`src/rtl/reg_file_2r1w.sv`:
```
// ============================================================================
// Module      : reg_file_2r1w
// Description : Two-read / one-write register file with an optional hard-wired
//               zero register and selectable registered or combinational reads.
// Revision    : 1.0 - initial release
// ============================================================================
`default_nettype none

module reg_file_2r1w #(
  parameter int WIDTH    = 8,
  parameter int DEPTH    = 8,
  parameter int ZERO_REG = 1,
  parameter int REG_READ = 1,
  localparam int AW      = $clog2(DEPTH)
) (
  input  logic             clk,
  input  logic             rst,
  input  logic             we,
  input  logic [AW-1:0]    waddr,
  input  logic [WIDTH-1:0] wdata,
  input  logic [AW-1:0]    ra0,
  input  logic [AW-1:0]    ra1,
  output logic [WIDTH-1:0] rd0,
  output logic [WIDTH-1:0] rd1
);

  localparam logic c_ZERO_EN = (ZERO_REG != 0);

  logic [WIDTH-1:0] r_mem [DEPTH];

  logic             w_wr_zero;
  logic             w_wr_en;
  logic             w_rd0_zero;
  logic             w_rd1_zero;
  logic [WIDTH-1:0] w_rd0_mem;
  logic [WIDTH-1:0] w_rd1_mem;

  assign w_wr_zero  = c_ZERO_EN && (waddr == '0);
  assign w_wr_en    = we && !w_wr_zero;
  assign w_rd0_zero = c_ZERO_EN && (ra0 == '0);
  assign w_rd1_zero = c_ZERO_EN && (ra1 == '0);
  assign w_rd0_mem  = w_rd0_zero ? '0 : r_mem[ra0];
  assign w_rd1_mem  = w_rd1_zero ? '0 : r_mem[ra1];

  always_ff @(posedge clk or posedge rst) begin
    if (rst) begin
      for (int i = 0; i < DEPTH; i++) begin
        r_mem[i] <= '0;
      end
    end else if (w_wr_en) begin
      r_mem[waddr] <= wdata;
    end
  end

  generate
    if (REG_READ != 0) begin : g_reg_read
      logic             w_byp0;
      logic             w_byp1;
      logic [WIDTH-1:0] r_rd0;
      logic [WIDTH-1:0] r_rd1;

      // A discarded zero-register write never bypasses, so address 0 still loads zero.
      assign w_byp0 = w_wr_en && (waddr == ra0);
      assign w_byp1 = w_wr_en && (waddr == ra1);

      always_ff @(posedge clk or posedge rst) begin
        if (rst) begin
          r_rd0 <= '0;
          r_rd1 <= '0;
        end else begin
          r_rd0 <= w_byp0 ? wdata : w_rd0_mem;
          r_rd1 <= w_byp1 ? wdata : w_rd1_mem;
        end
      end

      assign rd0 = r_rd0;
      assign rd1 = r_rd1;
    end else begin : g_comb_read
      assign rd0 = w_rd0_mem;
      assign rd1 = w_rd1_mem;
    end
  endgenerate

endmodule

`default_nettype wire

```
`config.mk`:
```
export PLATFORM = asap7
export DESIGN_NAME = reg_file_2r1w
export DESIGN_NICKNAME = d
export VERILOG_FILES = /design/src/rtl/reg_file_2r1w.sv
export SDC_FILE = /design/constraint.sdc
export NUM_CORES = 1
export LEC_CHECK = 0
export ABC_AREA = 1
export ABC_CLOCK_PERIOD_IN_PS = 180
export BUFFER_PORTS_ARGS = -buffer_cell BUFx2_ASAP7_75t_R
export CORE_ASPECT_RATIO = 1.4
export CORE_MARGIN = 1
export CORE_UTILIZATION = 45
export CORNER = BC
export CTS_BUF_LIST = BUFx16f_ASAP7_75t_R
export DETAILED_ROUTE_END_ITERATION = 7
export PLACE_DENSITY = 0.62
export SETUP_SLACK_MARGIN = 30.0
export SYNTH_ARGS = -nofsm -noshare
export SYNTH_HDL_FRONTEND = slang
export SYNTH_SLANG_ARGS = --single-unit
```
`constraint.sdc`:
```
# times in ps, capacitances in fF
create_clock -name clk -period 180 [get_ports clk]
set_clock_uncertainty 10 [all_clocks]
set_input_delay 36 -clock clk [delete_from_list [all_inputs] [get_ports clk]]
set_output_delay 36 -clock clk [all_outputs]
set_load 1 [all_outputs]
```
`asap7_excerpts/config.mk`:
```
# Excerpt of asap7/config.mk
# A value set with ?= is a default, which the design's own settings replace.
export DONT_USE_CELLS          = *x1p*_ASAP7* *xp*_ASAP7*
export DONT_USE_CELLS          += SDF* ICG*
export IO_PLACER_H             ?= M4
export IO_PLACER_V             ?= M5
export MIN_ROUTING_LAYER       ?= M2
export MIN_CLK_ROUTING_LAYER   ?= M4
export MAX_ROUTING_LAYER       ?= M7
```
`asap7_excerpts/tech.lef`:
```
# Excerpt of asap7/lef/asap7_tech_1x_201209.lef
LAYER M1
  TYPE ROUTING ;
  DIRECTION VERTICAL ;
  PITCH 0.036 ;
  WIDTH 0.018 ;
END M1
LAYER M2
  TYPE ROUTING ;
  DIRECTION HORIZONTAL ;
  WIDTH 0.018 ;
  PITCH 0.045 0.036 ;
END M2
LAYER M3
  TYPE ROUTING ;
  DIRECTION VERTICAL ;
  PITCH 0.036 ;
  WIDTH 0.018 ;
END M3
LAYER M4
  TYPE ROUTING ;
  DIRECTION HORIZONTAL ;
  PITCH 0.048 ;
  WIDTH 0.024 ;
END M4
LAYER M5
  TYPE ROUTING ;
  DIRECTION VERTICAL ;
  PITCH 0.048 ;
  WIDTH 0.024 ;
END M5
LAYER M6
  TYPE ROUTING ;
  DIRECTION HORIZONTAL ;
  PITCH 0.064 ;
  WIDTH 0.032 ;
END M6
LAYER M7
  TYPE ROUTING ;
  DIRECTION VERTICAL ;
  PITCH 0.064 ;
  WIDTH 0.032 ;
  TYPE ROUTING ;
  DIRECTION VERTICAL ;
END M7
# Excerpt of asap7/lef/asap7sc7p5t_28_R_1x_220121a.lef
SITE asap7sc7p5t
  CLASS CORE ;
  SIZE 0.054 BY 0.270 ;
END asap7sc7p5t
```
`asap7_excerpts/setRC.tcl`:
```
# Excerpt of asap7/setRC.tcl
# Resistance in kohm and capacitance in fF, per um of wire. Final timing uses extracted values instead.
set_layer_rc -layer M2 -resistance 4.62311E-02 -capacitance 1.84542E-01
set_layer_rc -layer M3 -resistance 3.63251E-02 -capacitance 1.53955E-01
set_layer_rc -layer M4 -resistance 2.03083E-02 -capacitance 1.89434E-01
set_layer_rc -layer M5 -resistance 1.93005E-02 -capacitance 1.71593E-01
set_layer_rc -layer M6 -resistance 1.18619E-02 -capacitance 1.76146E-01
set_layer_rc -layer M7 -resistance 1.25311E-02 -capacitance 1.47030E-01
set_wire_rc -signal -resistance 3.23151E-02 -capacitance 1.73323E-01
set_wire_rc -clock -resistance 5.13971E-02 -capacitance 1.44549E-01
```
`asap7_excerpts/cells.lib`:
```
/* Excerpt of the cell library that the flow read, with its values unchanged. It holds, for a
   selection of cell families, the type with the most total area after synthesis (run 1). It also
   covers part of the worst setup path after layout (run 1). Delay tables are given for some arcs of
   that path, cut to the rows and columns near its slews and loads. Units and nominal conditions,
   the same in each file, are given once. Other cells, attributes and tables are omitted. */
/* asap7/lib/NLDM/asap7sc7p5t_AO_RVT_FF_nldm_211120.lib.gz */
library (asap7sc7p5t_AO_RVT_FF_nldm_211120) {
  delay_model : table_lookup;
  capacitive_load_unit (1,ff);
  leakage_power_unit : "1pW";
  time_unit : "1ps";
  voltage_unit : "1V";
  input_threshold_pct_fall : 50;
  input_threshold_pct_rise : 50;
  nom_temperature : 0;
  nom_voltage : 0.77;
  output_threshold_pct_fall : 50;
  output_threshold_pct_rise : 50;
  slew_lower_threshold_pct_fall : 10;
  slew_lower_threshold_pct_rise : 10;
  slew_upper_threshold_pct_fall : 90;
  slew_upper_threshold_pct_rise : 90;
  operating_conditions (PVT_0P77V_0C) {
    process : 1;
    temperature : 0;
    voltage : 0.77;
  }
  cell (AO21x1_ASAP7_75t_R) {
    area : 0.08748;
    leakage_power () {
      value : 82.0151;
    }
    pin (Y) {
      direction : output;
      function : "(A1 * A2) + (B)";
    }
    pin (A1) {
      direction : input;
      capacitance : 0.620008;
    }
    pin (A2) {
      direction : input;
      capacitance : 0.634173;
    }
    pin (B) {
      direction : input;
      capacitance : 0.634463;
    }
  }
}
/* asap7/lib/NLDM/asap7sc7p5t_INVBUF_RVT_FF_nldm_220122.lib.gz */
library (asap7sc7p5t_INVBUF_RVT_FF_nldm_211120) {
  lu_table_template (delay_template_7x7_x1) {
    variable_1 : input_net_transition;
    variable_2 : total_output_net_capacitance;
  }
  cell (BUFx3_ASAP7_75t_R) {
    area : 0.08748;
    pin (Y) {
      direction : output;
      function : "A";
      timing () {
        related_pin : "A";
        timing_sense : positive_unate;
        timing_type : combinational;
        cell_rise (delay_template_7x7_x1) {
          index_1 ("5, 10");
          index_2 ("1.44, 2.88, 5.76");
          values ( \
            "11.5991, 13.2707, 16.1685", \
            "13.1278, 14.7776, 17.6644" \
          );
        }
      }
    }
    pin (A) {
      direction : input;
      capacitance : 0.693513;
    }
  }
  cell (INVx1_ASAP7_75t_R) {
    area : 0.04374;
    pin (Y) {
      direction : output;
      function : "!A";
      timing () {
        related_pin : "A";
        timing_sense : negative_unate;
        timing_type : combinational;
        cell_rise (delay_template_7x7_x1) {
          index_1 ("10, 20, 40");
          index_2 ("0.72, 1.44, 2.88");
          values ( \
            "6.61307, 8.77241, 12.5882", \
            "8.68634, 11.5546, 16.0743", \
            "11.5826, 15.3862, 21.4407" \
          );
        }
      }
    }
    pin (A) {
      direction : input;
      capacitance : 0.683716;
    }
  }
}
/* asap7/lib/NLDM/asap7sc7p5t_OA_RVT_FF_nldm_211120.lib.gz */
library (asap7sc7p5t_OA_RVT_FF_nldm_211120) {
  cell (OAI21x1_ASAP7_75t_R) {
    area : 0.11664;
    leakage_power () {
      value : 91.5746;
    }
    pin (Y) {
      direction : output;
      function : "(!A1 * !A2) + (!B)";
    }
    pin (A1) {
      direction : input;
      capacitance : 1.23921;
    }
    pin (A2) {
      direction : input;
      capacitance : 1.07892;
    }
    pin (B) {
      direction : input;
      capacitance : 1.37889;
    }
  }
}
/* asap7/lib/NLDM/asap7sc7p5t_SIMPLE_RVT_FF_nldm_211120.lib.gz */
library (asap7sc7p5t_SIMPLE_RVT_FF_nldm_250407) {
  cell (NAND3x1_ASAP7_75t_R) {
    area : 0.16038;
    cell_leakage_power : 109.163;
    leakage_power () {
      value : 109.163;
    }
    pin (Y) {
      direction : output;
      function : "(!A) + (!B) + (!C)";
    }
    pin (A) {
      direction : input;
      capacitance : 1.42068;
    }
    pin (B) {
      direction : input;
      capacitance : 1.38196;
    }
    pin (C) {
      direction : input;
      capacitance : 1.33341;
    }
  }
  cell (NOR2x1_ASAP7_75t_R) {
    area : 0.08748;
    cell_leakage_power : 45.8729;
    leakage_power () {
      value : 45.8729;
    }
    pin (Y) {
      direction : output;
      function : "(!A * !B)";
    }
    pin (A) {
      direction : input;
      capacitance : 1.08944;
    }
    pin (B) {
      direction : input;
      capacitance : 1.10419;
    }
  }
}
/* asap7/lib/NLDM/asap7sc7p5t_SEQ_RVT_FF_nldm_220123.lib */
library (asap7sc7p5t_SEQ_RVT_FF_nldm_220123) {
  lu_table_template (delay_template_7x7) {
    variable_1 : input_net_transition;
    variable_2 : total_output_net_capacitance;
  }
  cell (DFFASRHQNx1_ASAP7_75t_R) {
    area : 0.37908;
    leakage_power () {
      value : 190.671;
    }
    pin (QN) {
      direction : output;
      function : "IQN";
      timing () {
        related_pin : "CLK";
        timing_sense : non_unate;
        timing_type : rising_edge;
        cell_fall (delay_template_7x7) {
          index_1 ("5, 10");
          index_2 ("1.44, 2.88");
          values ( \
            "40.4407, 46.7566", \
            "41.9779, 48.2945" \
          );
        }
      }
    }
    pin (CLK) {
      direction : input;
      capacitance : 0.503152;
    }
    pin (D) {
      direction : input;
      capacitance : 0.623429;
    }
    pin (RESETN) {
      direction : input;
      capacitance : 0.802909;
    }
    pin (SETN) {
      direction : input;
      capacitance : 1.16446;
    }
    ff (IQN,IQNN) {
      clear : "!SETN";
      clocked_on : "CLK";
      next_state : "!D";
      preset : "!RESETN";
    }
  }
}
```
Use of the excerpt's cells after synthesis (run 1)
{ "synth_cells_by_type": {"columns": ["cell", "count", "total_area_um2"], "rows": [
  ["DFFASRHQNx1", 72, 27.294],
  ["NOR2x1", 163, 14.259],
  ["OAI21x1", 64, 7.465],
  ["AO21x1", 49, 4.287],
  ["NAND3x1", 17, 2.726],
  ["INVx1", 30, 1.312],
  ["BUFx3", 12, 1.050],
  ["other types (14)", 116, 12.772],
  ["all cells", 523, 71.165]
]} }

Cell delays on the worst setup path of the routed design (run 1)
Extracted parasitics: loads include the wires, and delays are computed at the effective capacitance, not at the whole load.
{ "layout_path_start": {"path_type": "flip-flop to output port", "launch_clock_arrival_ps": 37.0} }
{ "layout_arcs": {"columns": ["cell", "arc", "edge_in_out", "wire_delay_in_ps", "in_slew_ps", "fanout", "load_cap_fF", "arc_delay_ps", "t_out_ps"], "rows": [
  ["DFFASRHQNx1", "CLK->QN", "rise->fall", 0.0, 8.9, 1, 1.47, 41.7, 78.7],
  ["INVx1", "A->Y", "fall->rise", 0.2, 19.3, 1, 0.73, 8.6, 87.5],
  ["BUFx3", "A->Y", "rise->rise", 0.1, 9.8, 1, 1.49, 13.1, 100.6]
]} }
{ "layout_path_end": {"t_arrival_ps": 100.9, "required_ps": 134.0, "slack_ps": 33.1} }

==> results of run 1 <==
-- final cells by class --
| type | count | area, µm² |
|---|---|---|
| clock buffers | 9 | 2.89 |
| clock inverters | 6 | 0.365 |
| flip-flops and latches | 72 | 27.3 |
| fillers | 881 | 70.6 |
| well taps | 108 | 3.15 |
| multi-input cells | 375 | 38.1 |
| tie cells | 72 | 3.15 |
| inverters | 34 | 1.59 |
| repair buffers | 75 | 7.14 |
-- cell usage in the layout (no fill, tap or decap), drive strengths merged --
master / count
AND3: 6
OA21: 8
NOR3: 2
AO21: 49
NAND2: 25
INV: 40
DFFASRHQN: 72
AND2: 3
AOI21: 32
BUF: 84
OAI21: 64
TIEHI: 72
XOR2: 6
NOR2: 163
NAND3: 17
-- state kept, by name (all words and copies together) (netlist names) --
signal / count
rd1: 8
rd0: 8
r_mem: 56
-- power by group through the flow --
stage	sequential (mW)	clock (mW)	combinational [mW]
floorplan	0.809	0	0.546
global placement	0.829	0	0.623
detailed placement	0.828	0	0.629
finish	0.820	0.732	0.631
global route	0.828	0.757	0.663
CTS	0.821	0.739	0.631
-- through the flow --
| step | cells | setup WS [ps] | hold slack (ps) | power [mW] | util (%) |
|---|---|---|---|---|---|
| final | 751 | 33.1 | 8.03 | 2.18 | 54.2 |
| after global routing | 751 | 29.1 | 12.3 | 2.25 | 54.2 |
| after CTS | 751 | 31.2 | 12.7 | 2.19 | 54.2 |
| after detailed placement | 736 | 7.16 | 42.3 | 1.46 | 52.1 |
| after global placement | 736 | 7.61 | 42.7 | 1.45 | 52.1 |
| after floorplan | 594 | 22.0 | 40.6 | 1.36 | - |
-- logic make-up (layout without fill, tap and decap cells) --
kind of cell	count (synthesis)	after routing	synth area share [%]
AO/OA/AOI/OAI	153	153	22.9
buffers and inverters	75	124	8.17
other	1	72	0.0615
AND/OR/NAND/NOR	216	216	29.0
flip-flops	72	72	38.4
XOR/XNOR	6	6	1.48
-- worst min-delay path: stages --
cell and delay, ps:
BUFx2 11, INVx2 5, BUFx6f 27
-- routing by layer --
layer	vias up	part of all wire (%)	track usage [%]
M7	-	0	0
M4	30	5.1	1.45
M6	0	0	0
M1	1822	-	-
M2	2733	37	20.0
M3	191	56	20.9
M5	0	1.9	2.09
-- worst paths after layout --
path | start | endpoint | slack [ps] | depth (start not counted)
worst max-delay path | rd1[1] | rd1[1] | 33 | 2
worst min-delay path | rst | r_mem[54] | 8 | 3
worst max register to register | r_mem[3] | rd0[3] | 42 | 5
worst min register to register | r_mem[50] | r_mem[50] | 43 | 2
max in group asynchronous | rst | r_mem[1] | 115 | 3
min in group clk | wdata[4] | r_mem[52] | 17 | 2
-- what timing repair did --
| item | in CTS | in global routing |
|---|---|---|
| endpoints found under the setup margin | 0 | 3 |
| resized for setup | 0 | 3 |
| hold endpoints to repair | 0 | 0 |
==> impl_metrics.yaml, run 1 <==
floorplan:
  die_area_um2: 213
  die_width_um: 12.6
  num_rows: 54
  core-area_um2: 154
  initial_core_util_pct: 46.1
  die_y_um: 16.9
  io_pins: 36
clock_tree:
  cts_buffers: 9
  cts.clk_slew.worst_paths_ps: 9
  insertion_delay_ps: 37
  holdBufCountCts: 0
  post-cts-setup-buffers: 0
  cts-root-buf: "BUFx16f"
  htreeDepth: 3
  cts_sinks: 72
  cts_tree: "built"
  clk_path_buf_depth: 2
logic_synthesis:
  synth_warnings: 1
  syn_area_per_cell_um2: 0.136
  synth_cells: 523
  ys.flop_type: "DFFASRHQNx1"
  ys_seq_area_share_pct: 38.4
  synthDistinctLibCells: 21
  synth_top_area_share_pct: 38.4
  synth-seq-cells: 72
  netlist_area_um2: 71.2
  synth_area_leaders: "DFFASRHQNx1 38%, NOR2x1 20%, OAI21x1 10%, AO21x1 6.0%, AOI21x1 5.2%"
  ys_async_sr_fraction_pct: 100
  yosysMostFrequentCell: "NOR2x1"
  synth_common_cells: "163 x NOR2x1, 72 x DFFASRHQNx1, 64 x OAI21x1"
  synth_largest_area_cell: "DFFASRHQNx1"
grt:
  grt_max_degree: 73
  grt_pass1_wl_um: 2450
  grtUsageTotal_pct: 9.23
  grt_pass1_vias: 4528
  overflow: 0
drt:
  postRouteAntennaNets: 0
  dr_wl_m4_um: 80
  wl_per_cell_um: 2.07
  dr.pass1.iters: 2
  viasPerCell: 6.36
  via_count: 4776
  wl_m2_um: 576
  drt_iter0_drc: 49
  drc: 0
  dr_wl_m3_um: 868
  totalWireLength_um: 1550
layout:
  diodes: 0
  fin_nets: 659
  area_delta_synth_final_pct: 17.6
  drive_gt1_share_pct: 16.8
  final_cell_area_um2: 83.7
power_and_ir_drop:
  ir_worst_vdd_uv: 14400
  power.density_nw_per_um2: 26100
  clockPowerShare_pct: 33.5
  seq_power_share_pct: 37.6
  p_leak_nw: 40.7
  p_int_mw: 1.44
  switchingPower_mw: 0.747
  pwr-share-comb_pct: 28.9
  p_sw_share_pct: 34.2
setup_path:
  crit_required_ps: 134
  cp-start-kind: "register"
  path_cells: "INVx1, BUFx3"
  critPathKind: "reg2out"
  crit_buf_inv: 2
  cp_top_family: "flip-flops"
  endpoint_kind: "output pin"
  arrival_ps: 101
  crit_fanout: 1
  critPathMaxStageDelay_ps: 42
  cp_slowest_cell: "DFFASRHQNx1"
placed_design:
  post_dp_cell_area_um2: 80.4
  gp_congestion: 0.587
  port_buffers: 35
  dp_hpwl_um: 1200
sta:
  fin_crit_ps: 147
  slew_viol_final: 0
  hold_viol_final: 0
  rsz0062_at_grt: "yes"
  tns_ps: 0
  min_period_over_period_pct: 81.6
  relSlewSlack_pct: 65.2
  fmax_mhz: 6810
  tightest_slew_ps: 111
  finalSetupViolCount: 0
run_status:
  outcome: "completed"
worst_hold_path:
  hold_path_class: "in2async"
flow_run:
  max-cap-violations: 0
No activity file was read; power rests on OpenSTA's default activity.
==> run 2: changes to the inputs <==
- ABC_CLOCK_PERIOD_IN_PS: 180 -> 150
- clock period: 180 -> 150 ps (I/O delays scaled with it)
==> run 2 against run 1 <==
Net effect: first-iteration DRC count up 55%; via count up 7.0%; non-clock buffer count up 64; sequential power up 19%; largest power group unchanged; cell area up 9.2%.
==> impl_metrics.yaml, run 2 (synthesized netlist as in run 1, its figures left out) <==
run_status:
  outcome: "completed"
placed_design:
  dp_slack_ps: -14.3
  gp_congestion: 0.592
  dp_hpwl_um: 1260
  post_dp_cell_area_um2: 82.9
  port_buffers: 35
worst_hold_path:
  whs_path_depth: 2
  hold_path_class: "in2reg"
grt:
  top_usage_layer: "M3"
  m2_usage_pct: 21.4
  grt_max_degree: 40
  grt_pass1_vias: 4854
  grtUsagem3_pct: 22.1
  grtUsagem4_pct: 1.71
  grtUsageTotal_pct: 9.80
  grt_pass1_wl_um: 2620
  overflow: 0
drt:
  wl_per_cell_um: 2.05
  drt_iter0_drc: 76
  dr_wl_m3_um: 944
  wl_m2_um: 591
  postRouteAntennaNets: 0
  drc: 0
  dr_wl_m4_um: 105
  via_count: 5110
  viasPerCell: 6.27
  totalWireLength_um: 1670
  dr.pass1.iters: 3
layout:
  layout_commonest_cell: "NOR2x1"
  largest_reg_flops: 56
  fin_nets: 723
  final_cell_area_um2: 91.4
  final_cell_mix: "158 x NOR2x1, 88 x BUFx3, 72 x DFFASRHQNx1, 72 x TIEHIx1, 64 x OAI21x1"
  area_delta_synth_final_pct: 28.4
  fillCellCount: 871
  drive_gt1_share_pct: 26.4
  diodes: 0
  regMostFlops: "r_mem"
power_and_ir_drop:
  ir_worst_vdd_uv: 14800
  p_leak_nw: 47.8
  finalPower_mw: 2.81
  power.density_nw_per_um2: 30800
sta:
  worst_slack_ps: 10.7
  hold_viol_final: 0
  fin_crit_ps: 139
  relSlewSlack_pct: 74.2
  min_period_over_period_pct: 92.9
  slew_viol_final: 0
  fmax_mhz: 7180
  rsz0062_at_grt: "yes"
  finalSetupViolCount: 0
  tightest_slew_ps: 82.4
clock_tree:
  cts.clk_slew.worst_paths_ps: 10
  htreeDepth: 3
  cts_tree: "built"
  cts-root-buf: "BUFx16f"
  cts_sinks: 72
  cts_buffers: 9
  insertion_delay_ps: 39
  clk_path_buf_depth: 2
setup_path:
  cp-start-kind: "register"
  arrival_ps: 99
  endpoint_kind: "output pin"
  cp_slowest_cell: "DFFASRHQNx1"
  crit_required_ps: 110
  path_cells: "INVx1, BUFx3"
  critPathMaxStageDelay_ps: 41
  crit_fanout: 1
  critPathKind: "reg2out"
  r2r_cells: 5
floorplan:
  die_area_um2: 213
  io_pins: 36
  initial_core_util_pct: 46.1
  core-area_um2: 154
  die_y_um: 16.9
  die_width_um: 12.6
  num_rows: 54
flow_run:
  max-cap-violations: 0
## run 2: cell count changes in the layout (fill, tap and decap cells not counted), moves of 2 or more
cell and delta:
BUFx3 +63, BUFx2 -14, BUFx6f +13, INVx1 -6, AND3x1 -5, AND3x2 +3, INVx3 +3, INVx5 +3
NOR2x1 -3, NOR2x2 +3, AND3x4 +2
## run 2: report_power, final
part	internal (mW)	switching [mW]	total, mW	leakage, nW
Combinational	0.487	0.460	0.948	36.2
Clock	0.563	0.328	0.892	3.25
Sequential	0.816	0.159	0.975	8.37
## run 2: per-layer routing
metal  up-vias  part of all wire, %
M7           -                    0
M6           0                    0
M5           0                  1.9
M4          30                  6.3
M3         202                   56
M2        2931                   35
M1        1947                    -
## run 2: worst max-delay path: cells and delay by family (launching register included)
kind     cells  cell delay [ps]
buf+inv      2               22
flops        1               41
## run 2: final cells by class
| type | instances | area (µm²) | share of cell area, % |
|---|---|---|---|
| Inverter | 34 | 1.76 | 1.93 |
| Clock buffer | 9 | 2.89 | 3.16 |
| Timing Repair Buffer | 139 | 13.9 | 15.2 |
| Tap cell | 108 | 3.15 | 3.45 |
| Clock inverter | 6 | 0.452 | 0.495 |
| Tie cell | 72 | 3.15 | 3.45 |
| Multi-Input combinational cell | 375 | 38.8 | 42.4 |
| Sequential cell | 72 | 27.3 | 29.9 |
## run 2: path summary, 6_finish.rpt
path / from / end / slack [ps]
worst min register to register: r_mem[49] / r_mem[49] / 44
worst max register to register: r_mem[17] / rd0[1] / 15
worst min-delay path: wdata[1] / r_mem[25] / 9
max in group asynchronous: rst / r_mem[30] / 89
worst max-delay path: rd0[1] / rd0[1] / 11
min in group asynchronous: rst / r_mem[54] / 11
## run 2: metrics by stage
| stage | std cells | utilization, % | hold slack [ps] | TNS [ps] |
|---|---|---|---|---|
| floorplan | 594 | - | 40.5 | -31.3 |
| global placement | 754 | 53.7 | 39.0 | -521 |
| detailed placement | 754 | 53.7 | 38.3 | -535 |
| CTS | 807 | 58.3 | 8.31 | 0 |
| global route | 815 | 59.2 | 8.81 | 0 |
| finish | 815 | 59.2 | 8.88 | 0 |
## run 2: what timing repair did
| action | CTS | global route |
|---|---|---|
| gates cloned | 1 | 1 |
| setup buffers | 36 | 7 |
| hold buffers | 1 | 0 |
| endpoints found under the hold margin | 4 | 0 |
| gates resized for setup | 24 | 15 |
| pin swaps | 67 | 25 |
| setup endpoints to repair | 50 | 59 |
==> run 3: changes to the inputs <==
- CTS_BUF_LIST: BUFx16f_ASAP7_75t_R -> BUFx4_ASAP7_75t_R BUFx8_ASAP7_75t_R
==> run 3 against run 2 <==
Net effect: the flow now finishes with violations (negative setup slack); core utilization is 1.6 points lower; wire length is 3.0% lower; non-clock buffer count grew 6; die area did not move; clock power fell by 50%; combinational power is 0.8% lower; critical path depth is the same; cell area fell by 2.6%; first-iteration DRC count down 7.9%; maximum frequency fell by 7.6%; critical endpoint unchanged; largest cell class unchanged; highest routed layer unchanged.
==> impl_metrics.yaml, run 3 (synthesized netlist as in run 1, its figures left out) <==
run_status:
  outcome: "finished with violations"
  violations: "negative setup slack"
layout:
  fillCellCount: 874
  regMostFlops: "r_mem"
  regArea_um2: 27.3
  drive_gt1_share_pct: 25.9
  fin_cells: 821
  area_delta_synth_final_pct: 25.0
  diodes: 0
  final_util_pct: 57.7
  final_cell_mix: "160 x NOR2x1, 87 x BUFx3, 72 x DFFASRHQNx1, 72 x TIEHIx1, 64 x OAI21x1"
  multi_input_area_um2: 38.2
  largest_reg_flops: 56
  fin_nets: 729
  layout_commonest_cell: "NOR2x1"
setup_path:
  crit_required_ps: 110
  critPathKind: "reg2out"
  crit_fanout: 1
  cp-start-kind: "register"
  arrival_ps: 111
  endpoint_kind: "output pin"
worst_hold_path:
  hold_path_class: "in2reg"
clock_tree:
  cts.clk_slew.worst_paths_ps: 19
  cts-root-buf: "BUFx4"
  cts_tree: "built"
  cts_buffers: 9
  insertion_delay_ps: 49
  clk_path_buf_depth: 2
  cts_sinks: 72
  htreeDepth: 3
drt:
  via_count: 5054
  viasPerCell: 6.16
  postRouteAntennaNets: 0
  dr.pass1.iters: 2
  drc: 0
  drt_iter0_drc: 70
  wl_per_cell_um: 1.98
  totalWireLength_um: 1620
floorplan:
  die_area_um2: 213
  core-area_um2: 154
  die_y_um: 16.9
  initial_core_util_pct: 46.1
  die_width_um: 12.6
  io_pins: 36
  num_rows: 54
flow_run:
  max-cap-violations: 0
sta:
  finalSetupViolCount: 1
  slew_viol_final: 0
  min_period_over_period_pct: 101
  fin_crit_ps: 151
  hold_viol_final: 0
  fmax_mhz: 6630
  worst_slack_ps: -0.854
  tns_ps: -0.854
  relSlewSlack_pct: 74.3
  rsz0062_at_grt: "yes"
  tightest_slew_ps: 82.3
grt:
  grt_max_degree: 40
  grt_pass1_vias: 4885
  grtUsageTotal_pct: 9.69
  overflow: 0
  grt_pass1_wl_um: 2600
placed_design:
  dp_hpwl_um: 1260
  dp.cells: 754
  gp_congestion: 0.592
  port_buffers: 35
power_and_ir_drop:
  p_leak_nw: 44.8
  finalPower_mw: 2.35
  ir_worst_vdd_uv: 9680
  power.density_nw_per_um2: 26400
## run 3: metrics by stage
step	hold WS [ps]	cell area (µm²)	worst slack [ps]
floorplan	40.5	77.0	-1.96
global placement	39.0	82.9	-13.8
finish	8.78	89.0	-0.854
global route	7.75	89.0	-6.31
CTS	0.0740	88.3	-3.45
detailed placement	38.3	82.9	-14.3
## run 3: layer usage
layer  wire length, µm  GRT usage [%]  up-vias
M7                   0              0        -
M2                 592           21.2     2866
M5                  29           2.18        0
M3                 905           21.7      199
M6                   0              0        0
M1                   -              -     1960
M4                  95           1.66       29
## run 3: worst max-delay path, stage by stage (launching register included)
cell         delay, ps
DFFASRHQNx1         43
INVx1                9
BUFx3               13
## run 3: power breakdown
| group | total [mW] | leakage (nW) | switching (mW) | internal (mW) |
|---|---|---|---|---|
| combinational | 0.940 | 35.4 | 0.456 | 0.484 |
| clock | 0.446 | 1.05 | 0.267 | 0.179 |
| sequential | 0.966 | 8.37 | 0.157 | 0.809 |
## run 3: what timing repair did
| item | CTS | global route |
|---|---|---|
| setup buffers | 36 | 6 |
| resized for setup | 18 | 1 |
| pin swaps | 71 | 31 |
| setup endpoints to repair | 32 | 33 |
| hold buffers | 8 | 2 |
| hold endpoints to repair | 107 | 4 |
## run 3: worst paths after layout
kind / end / start / cells after the start / slack [ps]
min in group asynchronous: r_mem[54] / rst / 5 / 10
max in group asynchronous: r_mem[29] / rst / 5 / 89
max: rd0[1] / rd0[1] / 2 / -0.9
min reg2reg: r_mem[55] / r_mem[55] / 2 / 44
min: r_mem[25] / wdata[1] / 3 / 9
max reg2reg: rd0[3] / r_mem[11] / 5 / 15
## run 3: cell type report
type / count / area share, %
clock buffer: 10 / 1.15
sequential: 72 / 30.7
inverter: 34 / 1.97
tie: 72 / 3.54
clock inverter: 5 / 0.459
multi-input combinational: 375 / 43.0
tap: 108 / 3.54
timing repair buffer: 145 / 15.7
